File: src/rtl/spi_slave_pkg.sv
// Shared constants for the SPI mode-0 slave.
package spi_slave_pkg;
  localparam int SPI_DATA_W_DEF = 8;
endpackage

File: src/rtl/spi_slave_if.sv
// SPI pins plus the parallel received-frame output.
interface spi_slave_if #(
  parameter int DATA_W = spi_slave_pkg::SPI_DATA_W_DEF
);
  logic              mosi;
  logic              sck;
  logic              cs;
  logic              miso;
  logic [DATA_W-1:0] data_out;

  modport slave  (input mosi, sck, cs, output miso, data_out);
  modport master (output mosi, sck, cs, input miso, data_out);
endinterface

File: src/rtl/spi_slave_edge_detect.sv
// One-cycle rise/fall pulses of sck, which is already in the clk domain.
module spi_slave_edge_detect (
  input  logic clk,
  input  logic rst,
  input  logic sck,
  output logic rise,
  output logic fall
);
  logic sck_prev_q, sck_prev_d;

  always_comb sck_prev_d = sck;

  always_ff @(posedge clk) begin
    if (rst) sck_prev_q <= 1'b0;
    else     sck_prev_q <= sck_prev_d;
  end

  assign rise = sck & ~sck_prev_q;
  assign fall = ~sck & sck_prev_q;
endmodule

File: src/rtl/spi_slave.sv
// SPI mode-0 slave: MSB-first receive into data_out, echo of last frame on miso.
module spi_slave
  import spi_slave_pkg::*;
#(
  parameter int DATA_W = SPI_DATA_W_DEF
) (
  input  logic           clk,
  input  logic           rst,
  spi_slave_if.slave     bus
);
  localparam int CNT_W = (DATA_W > 2) ? $clog2(DATA_W) : 1;
  localparam logic [CNT_W-1:0] LAST_BIT = CNT_W'(DATA_W - 1);

  logic rise, fall;

  logic [DATA_W-1:0] rx_q, rx_d;
  logic [DATA_W-1:0] tx_q, tx_d;
  logic [DATA_W-1:0] dout_q, dout_d;
  logic [CNT_W-1:0]  cnt_q, cnt_d;

  spi_slave_edge_detect u_edge (
    .clk  (clk),
    .rst  (rst),
    .sck  (bus.sck),
    .rise (rise),
    .fall (fall)
  );

  always_comb begin
    rx_d   = rx_q;
    tx_d   = tx_q;
    dout_d = dout_q;
    cnt_d  = cnt_q;
    if (bus.cs) begin
      // Deselected: drop any partial frame and pre-load the echo.
      cnt_d = '0;
      tx_d  = dout_q;
    end else if (rise) begin
      rx_d = {rx_q[DATA_W-2:0], bus.mosi};
      if (cnt_q == LAST_BIT) begin
        cnt_d  = '0;
        dout_d = {rx_q[DATA_W-2:0], bus.mosi};
      end else begin
        cnt_d = cnt_q + 1'b1;
      end
    end else if (fall) begin
      // cnt==0 on a fall means a frame just finished: start echoing it.
      if (cnt_q == '0) tx_d = dout_q;
      else             tx_d = {tx_q[DATA_W-2:0], 1'b0};
    end
  end

  always_ff @(posedge clk) begin
    if (rst) begin
      rx_q   <= '0;
      tx_q   <= '0;
      dout_q <= '0;
      cnt_q  <= '0;
    end else begin
      rx_q   <= rx_d;
      tx_q   <= tx_d;
      dout_q <= dout_d;
      cnt_q  <= cnt_d;
    end
  end

  assign bus.miso     = bus.cs ? 1'b0 : tx_q[DATA_W-1];
  assign bus.data_out = dout_q;
endmodule

File: src/flat_wrapper.sv
// flat-port wrapper written by rule: the top's interface ports become plain ports
module spi_slave_flat import spi_slave_pkg::*;
#(
  parameter int DATA_W = SPI_DATA_W_DEF
)
  (clk, rst, bus_mosi, bus_sck, bus_cs, bus_miso, bus_data_out);
  spi_slave_if #(.DATA_W(DATA_W)) bus_i ();
  input  logic clk;
  input  logic rst;
  input wire logic [$bits(bus_i.mosi)-1:0] bus_mosi;
  input wire logic [$bits(bus_i.sck)-1:0] bus_sck;
  input wire logic [$bits(bus_i.cs)-1:0] bus_cs;
  output wire logic [$bits(bus_i.miso)-1:0] bus_miso;
  output wire logic [$bits(bus_i.data_out)-1:0] bus_data_out;
  assign bus_i.mosi = bus_mosi;
  assign bus_i.sck = bus_sck;
  assign bus_i.cs = bus_cs;
  assign bus_miso = bus_i.miso;
  assign bus_data_out = bus_i.data_out;
  spi_slave #(.DATA_W(DATA_W)) u_core (.clk(clk), .rst(rst), .bus(bus_i));
endmodule
File: config.mk
export PLATFORM = ihp-sg13g2
export DESIGN_NAME = spi_slave_flat
export DESIGN_NICKNAME = d
export VERILOG_FILES = /design/src/rtl/spi_slave_pkg.sv /design/src/rtl/spi_slave_if.sv /design/src/rtl/spi_slave_edge_detect.sv /design/src/rtl/spi_slave.sv /design/src/flat_wrapper.sv
export SDC_FILE = /design/constraint.sdc
export NUM_CORES = 1
export LEC_CHECK = 0
export BUFFER_PORTS_ARGS = -buffer_cell sg13g2_buf_4
export CORE_UTILIZATION = 46
export CTS_BUF_LIST = sg13g2_buf_8
export CTS_CLUSTER_SIZE = 5
export DETAILED_ROUTE_END_ITERATION = 12
export GPL_TIMING_DRIVEN = 0
export PLACE_DENSITY = 0.69
export SLEW_MARGIN = 20
export SYNTH_ARGS = -nofsm -noshare
export SYNTH_HDL_FRONTEND = slang
export SYNTH_HIERARCHICAL = 1
export SYNTH_SLANG_ARGS = --single-unit
File: constraint.sdc
create_clock -name clk -period 1 [get_ports clk]
set_input_delay 0.05 -clock clk [delete_from_list [all_inputs] [get_ports clk]]
set_output_delay 0.05 -clock clk [all_outputs]
set_load 0.03 [all_outputs]
* After elaboration in Yosys (flattened, before gate mapping) *
Index checks and enable logic that the tools add are counted.

word-level totals
  logic and storage cells = 25
  output and inout port bits = 9
  flip-flop bits (word level) = 27

operators by class
  mux-type cells = 6
  bitwise gates (word level) = 5
  add/subtract/negate cells = 1
  eq/ne operators = 2
  reduce and logical (&&, ||, !) cells = 6

operator list
  kind                                          count
  two-way mux 8 bit                             4
  AND reduction 2 bit                           2
  adder 3 x 1 -> 3 bit (second input constant)  1
  == test 3 bit (second input constant)         1
  zero test 3 bit                               1
  two-way mux 3 bit                             1
  NOT 1 bit                                     3
  AND reduction 3 bit                           1
  AND 1 bit                                     2
  != test 2 bit (second input constant)         1
  nonzero test 2 bit                            1
  OR reduction 2 bit                            1
  two-way mux 1 bit                             1

* Depth between registers and ports, before layout *
Gate-level depths: netlist of the first run.

  word-level depth = 5
  gate-level depth with buffers = 6
  mapped depth without buffers = 5

* Modules after synthesis *
The synthesis of the first run kept the hierarchy.

modules (own cells, without submodules)
  module                 cells an instance  sequential area each (um2)  area each (um2)  instances
  spi_slave              129                1273.7                      2220.8           1
  spi_slave_edge_detect  5                  49.0                        94.3             1

* Worst setup path after synthesis of the first run *
OpenSTA, ideal clock, no wires.

  path type = reg-to-reg
  start = register u_core.u_edge.sck_prev_q
  end = register u_core.dout_q[6] (netlist: u_core/bus.data_out[6])
  data arrival time = 806 ps
  period minus slack after synthesis = 932 ps
  path slack = 68 ps
  buffers on the path = 1
  cell stages (with the launch flop) = 7
  required time = 874 ps
  cells stage by stage = dfrbpq_1 > nor2b_2 > nand3_1 > nor3_2 > buf_8 > nand2b_1 > a21oi_1

between the ends
  longest elaborated chain between the ends = 3

ends and longest elaborated chain
  item                           RTL line                     text
  start, declared                spi_slave_edge_detect.sv:9   logic sck_prev_q, sck_prev_d;
  start signal, assigned         spi_slave_edge_detect.sv:15  else sck_prev_q <= sck_prev_d;
  NOT 1 bit                      spi_slave_edge_detect.sv:18  assign rise = sck & ~sck_prev_q;
  AND 1 bit                      spi_slave_edge_detect.sv:18
  named net u_core.rise          spi_slave.sv:14              logic rise, fall;
  AND reduction 3 bit (no line)  -
  end signal, assigned           spi_slave.sv:62              dout_q <= dout_d;
  end, declared                  spi_slave.sv:18              logic [DATA_W-1:0] dout_q, dout_d;

The timed path passes the listed nets, and every way through them passes these cells.
A chain may end at the register's enable or synchronous reset.

* Worst setup path in the final report of the first run *
Same ends and word-level chain as after synthesis.

==> metrics.md, run 1 <==
| Metric | Value |
|---|---|
| Unrepaired setup endpoints after global routing | `yes` |
| Initial core utilization | `48.22%` |
| Placed instance count | `175` |
| Initial DRC Count | `89` |
| Crit path buffers/inverters | `2` |
| Final core occ | `63.04%` |
| WL/cell | `21.30 um` |
| Clock sink total | `27` |
| Reg clk slew, reported paths | `30 ps` |
| Multiplexer area fraction after synthesis | `0%` |
| Die Ht | `105.9 um` |
| Simple-gate share of the synthesized area | `24.92%` |
| GP Congestion | `0.4574` |
| Vias in the first global route | `1051` |
| Vias | `1030` |
| Global-route wire length before repair | `6429 um` |
| Max-fanout violation count | `0` |
| Min Tclk post-route | `981.8 ps` |
| Largest net degree at the start of global routing | `9` |
| Stages on worst setup path | `7` |
| Leakage | `127.2 nW` |
| Share of cells above drive strength 1 | `24.87%` |
| Crit-path max FO | `8` |
| Power per cell area | `739.5 mW/mm2` |
| Main combinational cell family by area after synthesis | `simple AND/OR/NAND/NOR gates` |
| Worst IR drop on VDD | `0.005052 V` |
| Slew @ Worst Pin | `232.0 ps` |
| PortBufs | `12` |
| Detailed Place HPWL | `2872 um` |
| Max_slew headroom | `90.75%` |
| Ys Warns | `5` |
| # diodes | `0` |
| Power Total | `2.238 mW` |
| Top delay family on crit path | `simple AND/OR/NAND/NOR gates` |
| Slowest stage delay, CP | `180 ps` |
| Netlist cell types | `21` |
| Worst setup EP type | `flip-flop` |
| Insertion delay to the later sink of the worst-skew pair | `140 ps` |
| Syn Area/Cell | `17.28 um2` |
| Clock skew | `2.106 ps` |
| R2R cell count | `7` |
| Sequential area share after synthesis | `57.13%` |
| Ports | `14` |
| Final Net Count | `195` |
| Area fraction of the dominant cell type after synthesis | `57.13%` |
| Crit share post-route | `98.18%` |
| Worst R2R Setup Slack | `20 ps` |
| WHS Endpoint | `u_core/u_edge/sck_prev_q` |
| Gate Count Post-Synth | `134` |
| Worst EP required | `1020 ps` |
| Critical path class | `reg2reg` |
| CTS root buf | `buf_8` |
| Final hold viol count | `0` |
| Critical Path AT | `1010 ps` |
| Hold Path Origin | `rst` |
| Tap cells | `0` |
| CTS tree | `built` |
| Max Fclk | `1019 MHz` |
| Core box area | `0.004801 mm2` |
| Vias per cell | `5.450` |
| XOR/XNOR Fraction of Synth Area | `1.881%` |
| Worst path slowest cell | `dfrbpq_2` |
| Tightest Hold Check Type | `in2reg` |
| Max-cap violations | `0` |
| Antenna violations before repair | `0` |
| Remaining antenna violation count | `0` |
| Worst r2r dst | `u_core/bus.data_out[6]` |
| Fill cells | `259` |
| CTS Buffer Depth | `2` |
| Compound-gate portion of the synthesized area | `11.60%` |
| CP Launch Type | `flip-flop` |
| Pins over their slew limit | `0` |
| Area of the mapped netlist | `0.002315 mm2` |
| Yosys reg bits | `27` |
| H-Tree Level Count | `2` |
| TritonCTS Buffers | `5` |
| GRT overflow | `0` |
| Chip Width | `105.9 um` |
| Setup violators final | `0` |
| Total wire length after detailed routing | `4025 um` |
| DRC violations left | `0` |
| Total GRT Usage | `5.427%` |
| Status | `finished clean` |
| WHS Path Cells | `2` |
| Non-Filler Instances | `189` |
| Yosys top cell by area | `dfrbpq_1` |
| FP Rows | `18` |
| Synth area leaders | `dfrbpq_1 (57%), nand2_1 (7.5%), a21oi_1 (6.7%)` |
| Die ar. | `0.01122 mm2` |
| Layout area overhead | `30.72%` |
| Worst hold slack | `30.03 ps` |
| R2R Path Start | `u_core/u_edge/sck_prev_q` |
| Router iterations before antenna repair | `4` |
| Critical-path cell list | `nor2b_2 > nand3_1 > nor3_2 > buf_8 > buf_16 > nand2b_1 > a21oi_2` |
==> layer usage <==
metal / vias up / wire length [um] / GRT usage, %
Metal2: 448 / 2376 / 14.99
Metal5: - / 21 / 0
Metal1: 560 / - / -
Metal4: 2 / 87 / 0
Metal3: 20 / 1539 / 7.649
==> worst max path at each step <==
stage / from / end
2_1_floorplan: u_core/u_edge/sck_prev_q / u_core/bus.data_out[6]
3_3_place_gp: bus_sck / u_core/bus.data_out[5]
3_5_place_dp: bus_sck / u_core/bus.data_out[1]
4_1_cts: u_core/u_edge/sck_prev_q / u_core/bus.data_out[4]
5_1_grt: u_core/u_edge/sck_prev_q / u_core/bus.data_out[4]
6_report: u_core/u_edge/sck_prev_q / u_core/bus.data_out[6]
==> per-stage QoR <==
stage | instance area (um2) | TNS [ps] | setup WS, ps
CTS | 2921 | -92.67 | -16.15
floorplan | 2497 | 0 | 67.91
finish | 3026 | 0 | 18.24
global placement | 2671 | -708.1 | -96.46
global route | 3026 | -464.9 | -59.20
detailed placement | 2700 | -1769 | -282.6
==> registers in the layout (all words and copies together), names as in the netlist <==
register / flops
u_core/rx_q: 7
u_core/u_edge/sck_prev_q: 1
u_core/cnt_q: 3
u_core/tx_q: 8
u_core/bus.data_out: 8
==> timing repair <==
item	4_1_cts	5_1_grt
gates resized for setup	12	15
hold buffers	0	0
cloned	0	0
pin swaps	4	8
hold endpoints to repair	0	0
setup buffers	4	5
endpoints found under the setup margin	8	23
==> synth_stat cells <==
master,instances
buf_8,1
a21o_1,1
xor2_1,1
nor2_1,8
a221oi_1,7
inv_1,2
tiehi,2
nor3_2,1
nand2b_1,9
nor2b_2,3
nor2b_1,8
nand2b_2,1
nand3_1,2
nor3_1,10
xnor2_1,2
nand2_1,24
dfrbpq_1,27
buf_2,2
a21oi_1,17
buf_1,5
or3_1,1
==> cells in the final DEF, fill, tap and decap left out, types with 7 or more instances in the layout <==
| cell type | n |
|---|---|
| a21oi_2 | 7 |
| a221oi_1 | 7 |
| nor3_1 | 9 |
| nand2_1 | 17 |
| buf_4 | 13 |
| nand2b_1 | 8 |
| buf_1 | 14 |
| dfrbpq_1 | 26 |
| buf_8 | 7 |
| nand2_2 | 7 |
| nor2_1 | 7 |
| tiehi | 27 |
| nor2b_1 | 8 |
| a21oi_1 | 10 |
==> kinds of logic after synthesis <==
kind of cell | count (synthesis)
DFF | 27
AOI/OAI and AO/OA | 25
xor gates and xnor gates | 3
buffers and inverters | 10
and+or+nand+nor | 67
other | 2
==> report_power, final <==
part           internal (mW)  switching (mW)
Sequential              1.49         0.00752
Combinational         0.0438          0.0704
Clock                  0.372           0.256
==> final cells by class <==
| class | count | area [um2] | area share (%) |
|---|---|---|---|
| plain buffers | 7 | 76.20 | 2.518 |
| tie cells | 27 | 196.0 | 6.475 |
| multi-input cells | 95 | 970.7 | 32.07 |
| clock buffers | 5 | 117.9 | 3.897 |
| inverters | 2 | 10.89 | 0.3597 |
| flip-flops and latches | 27 | 1325 | 43.76 |
| repair buffers | 25 | 324.8 | 10.73 |
| clock inverters | 1 | 5.443 | 0.1799 |
Note: power is estimated with default switching activity, not from simulation.
==> run 2, diff against run 1 <==
ABC_AREA = 1   (was not set)
ABC_CLOCK_PERIOD_IN_PS = 1000   (was not set)
REMOVE_ABC_BUFFERS = 1   (was not set)
==> run 2 against run 1 <==
- cell area fell by 0.12%
- combinational power grew 11%
- sequential power barely moved
- clock skew hardly changed
- largest power group unchanged
- critical path depth grew 1
- register-to-register slack gained 20 ps
- non-clock buffer count grew 3
==> metrics.md, run 2 <==
| Metric | Value |
|---|---|
| Synth cell count leaders | `inv_1 (28), dfrbpq_1 (27), a21oi_1 (25)` |
| Tap cells | `0 (unchanged)` |
| Initial DRC Count | `68 (-24%)` |
| Worst IR drop on VDD | `0.007162 V (+42%)` |
| Critical path class | `reg2reg` |
| Min Tclk post-route | `960.2 ps (-21.54 ps)` |
| WL/cell | `18.91 um (-11%)` |
| PortBufs | `13 (+1)` |
| Syn Area/Cell | `15.39 um2 (-11%)` |
| Area fraction of the dominant cell type after synthesis | `56.16% (-0.97 points)` |
| Area of the mapped netlist | `0.002355 mm2 (+1.7%)` |
| Final Net Count | `220 (+13%)` |
| Crit share post-route | `96.02% (-2.2 points)` |
| Vias | `1135 (+10%)` |
| CTS tree | `built` |
| Total GRT Usage | `5.419% (-0.0075 points)` |
| Non-Filler Instances | `214 (+13%)` |
| Pins over their slew limit | `0 (unchanged)` |
| Setup violators final | `0 (unchanged)` |
| CTS root buf | `buf_8` |
| Max Fclk | `1041 MHz (+2.2%)` |
| Netlist cell types | `20 (-4.8%)` |
| Placed instance count | `196 (+12%)` |
| Insertion delay to the later sink of the worst-skew pair | `140 ps (about the same)` |
| Final hold viol count | `0 (unchanged)` |
| GRT overflow | `0 (unchanged)` |
| Tightest Hold Check Type | `in2reg` |
| Post-route cell area | `0.003023 mm2 (-0.12%)` |
| Placed Instance Area | `0.002734 mm2 (+1.3%)` |
| Total wire length after detailed routing | `4047 um (+0.55%)` |
| Vias in the first global route | `1054 (+0.29%)` |
| Yosys top cell by area | `dfrbpq_1` |
| Layout area overhead | `28.35%` |
| H-Tree Level Count | `2 (unchanged)` |
| TritonCTS Buffers | `5 (unchanged)` |
| # diodes | `0 (unchanged)` |
| GP Congestion | `0.4531 (-0.94%)` |
| Crit-path max FO | `7 (-1)` |
| Slew @ Worst Pin | `183.2 ps (-48.81 ps)` |
| Largest net degree at the start of global routing | `9 (unchanged)` |
| Worst EP required | `1020 ps (about the same)` |
| Worst setup EP type | `flip-flop` |
| Initial core utilization | `48.72% (+0.50 points)` |
| Global-route wire length before repair | `6501 um (+1.1%)` |
| Max_slew headroom | `92.69% (+1.9 points)` |
| Core box area | `0.004834 mm2 (+0.68%)` |
| Synth area leaders | `dfrbpq_1 (56%), a21oi_1 (9.6%), o21ai_1 (6.5%)` |
| Remaining antenna violation count | `0 (unchanged)` |
| Chip Width | `106.6 um (+0.57%)` |
| CP Launch Type | `flip-flop` |
| Sequential area share after synthesis | `56.16% (-0.97 points)` |
| Router iterations before antenna repair | `4 (unchanged)` |
| Max-cap violations | `0 (unchanged)` |
| Clock sink total | `27 (unchanged)` |
| Worst R2R Setup Slack | `40 ps (+20 ps)` |
| Top_reg_cell synth | `dfrbpq_1` |
| Hold-fix buffers, CTS | `0 (unchanged)` |
| Most common cell in the netlist | `inv_1` |
| DRC violations left | `0 (unchanged)` |
| FP Rows | `18 (unchanged)` |
| Power per cell area | `747.6 mW/mm2 (+1.1%)` |
| Gate Count Post-Synth | `153 (+14%)` |
| Die Ht | `106.6 um (+0.57%)` |
| Leakage | `131.1 nW (+3.1%)` |
| Status | `finished clean` |
| Reg clk slew, reported paths | `30 ps (about the same)` |
| Die ar. | `0.01135 mm2 (+1.1%)` |
| Place WS | `-271.6 ps (+11.06 ps)` |
| Worst hold slack | `42.52 ps (+12.49 ps)` |
| Ports | `14 (unchanged)` |
| CTS Buffer Depth | `2 (unchanged)` |
| Antenna violations before repair | `0 (unchanged)` |
| Final WS setup | `39.78 ps (+21.54 ps)` |
| Clock skew | `2.389 ps (+0.2828 ps)` |
| Vias per cell | `5.304 (-2.7%)` |
| Critical Path AT | `980 ps (-30 ps)` |
| Max-fanout violation count | `0 (unchanged)` |
| Yosys reg bits | `27 (unchanged)` |
| Detailed Place HPWL | `2932 um (+2.1%)` |
| Ys Warns | `5 (unchanged)` |
| Share of cells above drive strength 1 | `17.76% (-7.1 points)` |
| Most frequent cells in the layout | `inv_1 (27), tiehi (27), dfrbpq_1 (25)` |
==> run 2: routing by layer <==
layer | vias to the layer above | GRT usage [%] | routed length (um)
Metal4 | 0 | 0.3040 | 266
Metal1 | 608 | - | -
Metal2 | 484 | 15.24 | 2278
Metal5 | - | 0 | 0
Metal3 | 43 | 7.190 | 1502
==> run 2: worst paths after layout <==
| path | depth (start not counted) | start | endpoint |
|---|---|---|---|
| max reg2reg | 8 | u_core/u_edge/sck_prev_q | u_core/bus.data_out[5] |
| min | 2 | rst | u_core/tx_q[5] |
| max | 8 | u_core/u_edge/sck_prev_q | u_core/bus.data_out[5] |
| min reg2reg | 2 | u_core/bus.data_out[0] | u_core/bus.data_out[0] |
==> run 2: cells by family (layout without fill, tap and decap cells) <==
family                 after synthesis  after routing  synth area share, %
AOI/OAI and AO/OA                   44             44                17.26
and+or+nand+nor                     44             44                15.72
buffers and inverters               36             72                10.25
DFF                                 27             27                56.16
other                                2             27               0.6163
==> run 2: critical path: stages, from the launching register on <==
cell and delay (ps):
dfrbpq_2 190, nor2_2 70, inv_2 50, nor2_2 60, nand3_1 110, buf_4 110, buf_2 110, o21ai_1 100
a21oi_1 50
==> run 2: final cells by class <==
| class | count | area (um2) |
|---|---|---|
| sequential | 27 | 1326 |
| fill | 252 | 1811 |
| multi-input combinational | 88 | 782.0 |
| tie | 27 | 196.0 |
| clock buffer | 5 | 117.9 |
| timing repair buffer | 35 | 413.7 |
| inverter | 31 | 181.4 |
| clock inverter | 1 | 5.443 |
==> run 2: what timing repair did <==
action / in CTS / in global routing
setup buffers: 7 / 6
resized for setup: 4 / 12
pin swaps: 4 / 5
setup endpoints to repair: 15 / 18
cloned: 0 / 0
==> run 2: power breakdown <==
part | internal, mW | total, mW | switching (mW)
logic | 0.0461 | 0.126 | 0.0795
clock network | 0.372 | 0.627 | 0.254
registers | 1.50 | 1.51 | 0.0118
==> run 2: metrics by stage <==
stage / power [mW] / TNS [ps] / util [%]
finish: 2.260 / 0 / 62.54
global route: 2.330 / -78.30 / 62.54
CTS: 2.248 / 0 / 60.44
detailed placement: 1.624 / -2072 / 56.57
global placement: 1.613 / -4699 / 55.07
floorplan: 1.582 / -2348 / -
==> run 3, diff against run 2 <==
SYNTH_HIERARCHICAL = not set   (was 1)
==> run 3 against run 2 <==
- clock power shrank 0.6%
- die area increased by 2.9%
- clock-buffer cell count did not move
- final cell count is 3.3% lower
- core utilization fell by 2.5 points
- via count shrank 11%
- first-iteration DRC count down 35%
- register-to-register slack improved by 96 ps
- clock skew down 1.0 ps
- critical path type unchanged
- critical endpoint is now u_core.bus.data_out[5]
==> metrics.md, run 3 <==
| Metric | Value |
|---|---|
| Status | `finished clean` |
| CP Launch Type | `flip-flop` |
| CTS Buffer Depth | `2 (unchanged)` |
| Initial DRC Count | `44 (-35%)` |
| Critical-path cell list | `nand2_1 > nor2_2 > nand2_2 > buf_2 > inv_4 > nor2_1 > nor3_2` |
| CTS root buf | `buf_8` |
| Vias per cell | `4.855 (-8.5%)` |
| Compound-gate portion of the synthesized area | `11.82% (-5.4 points)` |
| Ports | `14 (unchanged)` |
| DRC violations left | `0 (unchanged)` |
| Power per cell area | `762.9 mW/mm2 (+2.0%)` |
| PortBufs | `13 (unchanged)` |
| Chip Width | `108.1 um (+1.4%)` |
| WL/cell | `16.97 um (-10%)` |
| Main combinational cell family by area after synthesis | `simple AND/OR/NAND/NOR gates` |
| Simple-gate share of the synthesized area | `24.08% (+8.4 points)` |
| Area of the mapped netlist | `0.002457 mm2 (+4.3%)` |
| Antenna violations before repair | `0 (unchanged)` |
| Worst setup EP type | `flip-flop` |
| Core box area | `0.004932 mm2 (+2.0%)` |
| Ys Warns | `1 (-4)` |
| Metal3 track demand over resource | `6.437% (-0.75 points)` |
| Most common cell in the netlist | `dfrbpq_1` |
| Total GRT Usage | `4.728% (-0.69 points)` |
| GR Layer Usage Metal4 | `0.2024% (-0.10 points)` |
| Max Fclk | `1157 MHz (+11%)` |
| Metal2 usage | `13.24% (-2.0 points)` |
| Top_reg_cell synth | `dfrbpq_1` |
| Total wire length after detailed routing | `3513 um (-13%)` |
| Unrepaired setup endpoints after global routing | `no` |
| Die ar. | `0.01168 mm2 (+2.9%)` |
| Reg clk slew, reported paths | `30 ps (about the same)` |
| Remaining antenna violation count | `0 (unchanged)` |
| Pins over their slew limit | `0 (unchanged)` |
| TNS Setup | `0 ps (unchanged)` |
| Insertion delay to the later sink of the worst-skew pair | `140 ps (about the same)` |
| Max-fanout violation count | `0 (unchanged)` |
| Tap cells | `0 (unchanged)` |
| TritonCTS Buffers | `5 (unchanged)` |
| H-Tree Level Count | `2 (unchanged)` |
| Setup violators final | `0 (unchanged)` |
| Final hold viol count | `0 (unchanged)` |
| Final Net Count | `213 (-3.2%)` |
| Crit-path max FO | `8 (+1)` |
| Critical Path AT | `880 ps (-100 ps)` |
| Final WS setup | `135.6 ps (+95.82 ps)` |
| Slew @ Worst Pin | `199.0 ps (+15.82 ps)` |
| Netlist cell types | `19 (-5.0%)` |
| Max-cap violations | `0 (unchanged)` |
| Crit share post-route | `86.44% (-9.6 points)` |
| Vias in the first global route | `1097 (+4.1%)` |
| Yosys reg bits | `27 (unchanged)` |
| GP Congestion | `0.4413 (-2.6%)` |
| XOR/XNOR Fraction of Synth Area | `0% (unchanged)` |
| Place WS | `62.68 ps (+334.3 ps)` |
| Slowest stage delay, CP | `210 ps (+20 ps)` |
| Max_slew headroom | `92.06% (-0.63 points)` |
| Gate Count Post-Synth | `158 (+3.3%)` |
| CTS tree | `built` |
| Detailed Place HPWL | `2822 um (-3.7%)` |
| Share of cells above drive strength 1 | `18.36% (+0.60 points)` |
| Synth cell count leaders | `dfrbpq_1 (27), inv_1 (24), nor2_1 (21)` |
| Sequential area share after synthesis | `53.84% (-2.3 points)` |
| Die Ht | `108.1 um (+1.4%)` |
| Worst path slowest cell | `dfrbpq_1` |
| Min Tclk post-route | `864.4 ps (-95.82 ps)` |
| Critical path class | `reg2reg` |
| Final core occ | `60.04% (-2.5 points)` |
| Layout area overhead | `20.53%` |
| GRT overflow | `0 (unchanged)` |
| Clock skew | `1.350 ps (-1.039 ps)` |
| Worst IR drop on VDD | `0.003665 V (-49%)` |
| Vias | `1005 (-11%)` |
| Busiest grt layer | `Metal2` |
| Largest net degree at the start of global routing | `9 (unchanged)` |
| Crit path buffers/inverters | `2 (-1)` |
| Syn Area/Cell | `15.55 um2 (+1.0%)` |
| Initial core utilization | `49.82% (+1.1 points)` |
| Area fraction of the dominant cell type after synthesis | `53.84% (-2.3 points)` |
| Tightest Hold Check Type | `in2reg` |
| Top delay family on crit path | `simple AND/OR/NAND/NOR gates` |
| # diodes | `0 (unchanged)` |
| Clock sink total | `27 (unchanged)` |
| Most frequent cells in the layout | `dfrbpq_1 (27), tiehi (27), inv_1 (25)` |
| Leakage | `136.6 nW (+4.2%)` |
| Multiplexer area fraction after synthesis | `0% (unchanged)` |
| FP Rows | `18 (unchanged)` |
| Global-route wire length before repair | `6278 um (-3.4%)` |
| Synth area leaders | `dfrbpq_1 (54%), o21ai_1 (6.3%), nor2_1 (6.2%)` |
| Yosys top cell by area | `dfrbpq_1` |
| Worst EP required | `1020 ps (about the same)` |
| Router iterations before antenna repair | `4 (unchanged)` |
==> run 3: cell count changes after synthesis, sizes merged <==
cell,before,now
nor2,10,23
a21oi,26,15
nand3,14,7
nor3,3,10
nand2,16,22
inv,31,28
nor2b,1,3
a22oi,1,0
tiehi,2,1
==> run 3: per-layer routing <==
metal,wire (um),vias up
Metal2,2134,406
Metal5,0,-
Metal3,1319,8
Metal4,59,0
Metal1,-,591
==> run 3: path summary, 6_finish.rpt <==
kind / startpoint / end / slack (ps) / depth (start not counted)
hold / removal: rst / u_core.bus.data_out[1] / 60 / 2
hold reg to reg: u_core.rx_q[0] / u_core.rx_q[0] / 300 / 2
setup / recovery: u_core.cnt_q[0] / u_core.bus.data_out[5] / 140 / 7
setup reg to reg: u_core.cnt_q[0] / u_core.bus.data_out[5] / 140 / 7
==> run 3: timing repair <==
| item | 4_1_cts | 5_1_grt |
|---|---|---|
| resized for setup | 0 | 1 |
| hold buffers | 0 | 0 |
| endpoints found under the setup margin | 0 | 8 |
| setup buffers | 0 | 0 |
==> run 3: layout make-up <==
class | instances | area (um2)
fill | 277 | 1970
tie | 27 | 196.0
clock buffer | 5 | 117.9
multi-input combinational | 97 | 881.8
sequential | 27 | 1323
timing repair buffer | 22 | 255.8
clock inverter | 1 | 5.443
inverter | 28 | 181.4
==> run 3: cells by family after synthesis <==
| group | count (synthesis) |
|---|---|
| AO/OA/AOI/OAI | 32 |
| buffers and inverters | 33 |
| flip-flops | 27 |
| other | 1 |
| AND/OR/NAND/NOR | 65 |
==> run 3: through the flow <==
step / cells / cell area (um2) / power, mW / hold WS (ps)
2_1_floorplan: 179 / 2582 / 1.604 / 102.8
3_3_place_gp: 192 / 2771 / 1.637 / 213.3
3_5_place_dp: 201 / 2836 / 1.649 / 216.2
4_1_cts: 207 / 2959 / 2.282 / 60.63
5_1_grt: 207 / 2961 / 2.348 / 61.69
6_report: 207 / 2961 / 2.259 / 63.49
==> run 3: where the power goes <==
part	internal [mW]	total, mW	switching [mW]
combinational	0.0369	0.111	0.0738
sequential	1.51	1.52	0.0158
clock	0.372	0.623	0.251
total	1.92	2.26	0.341
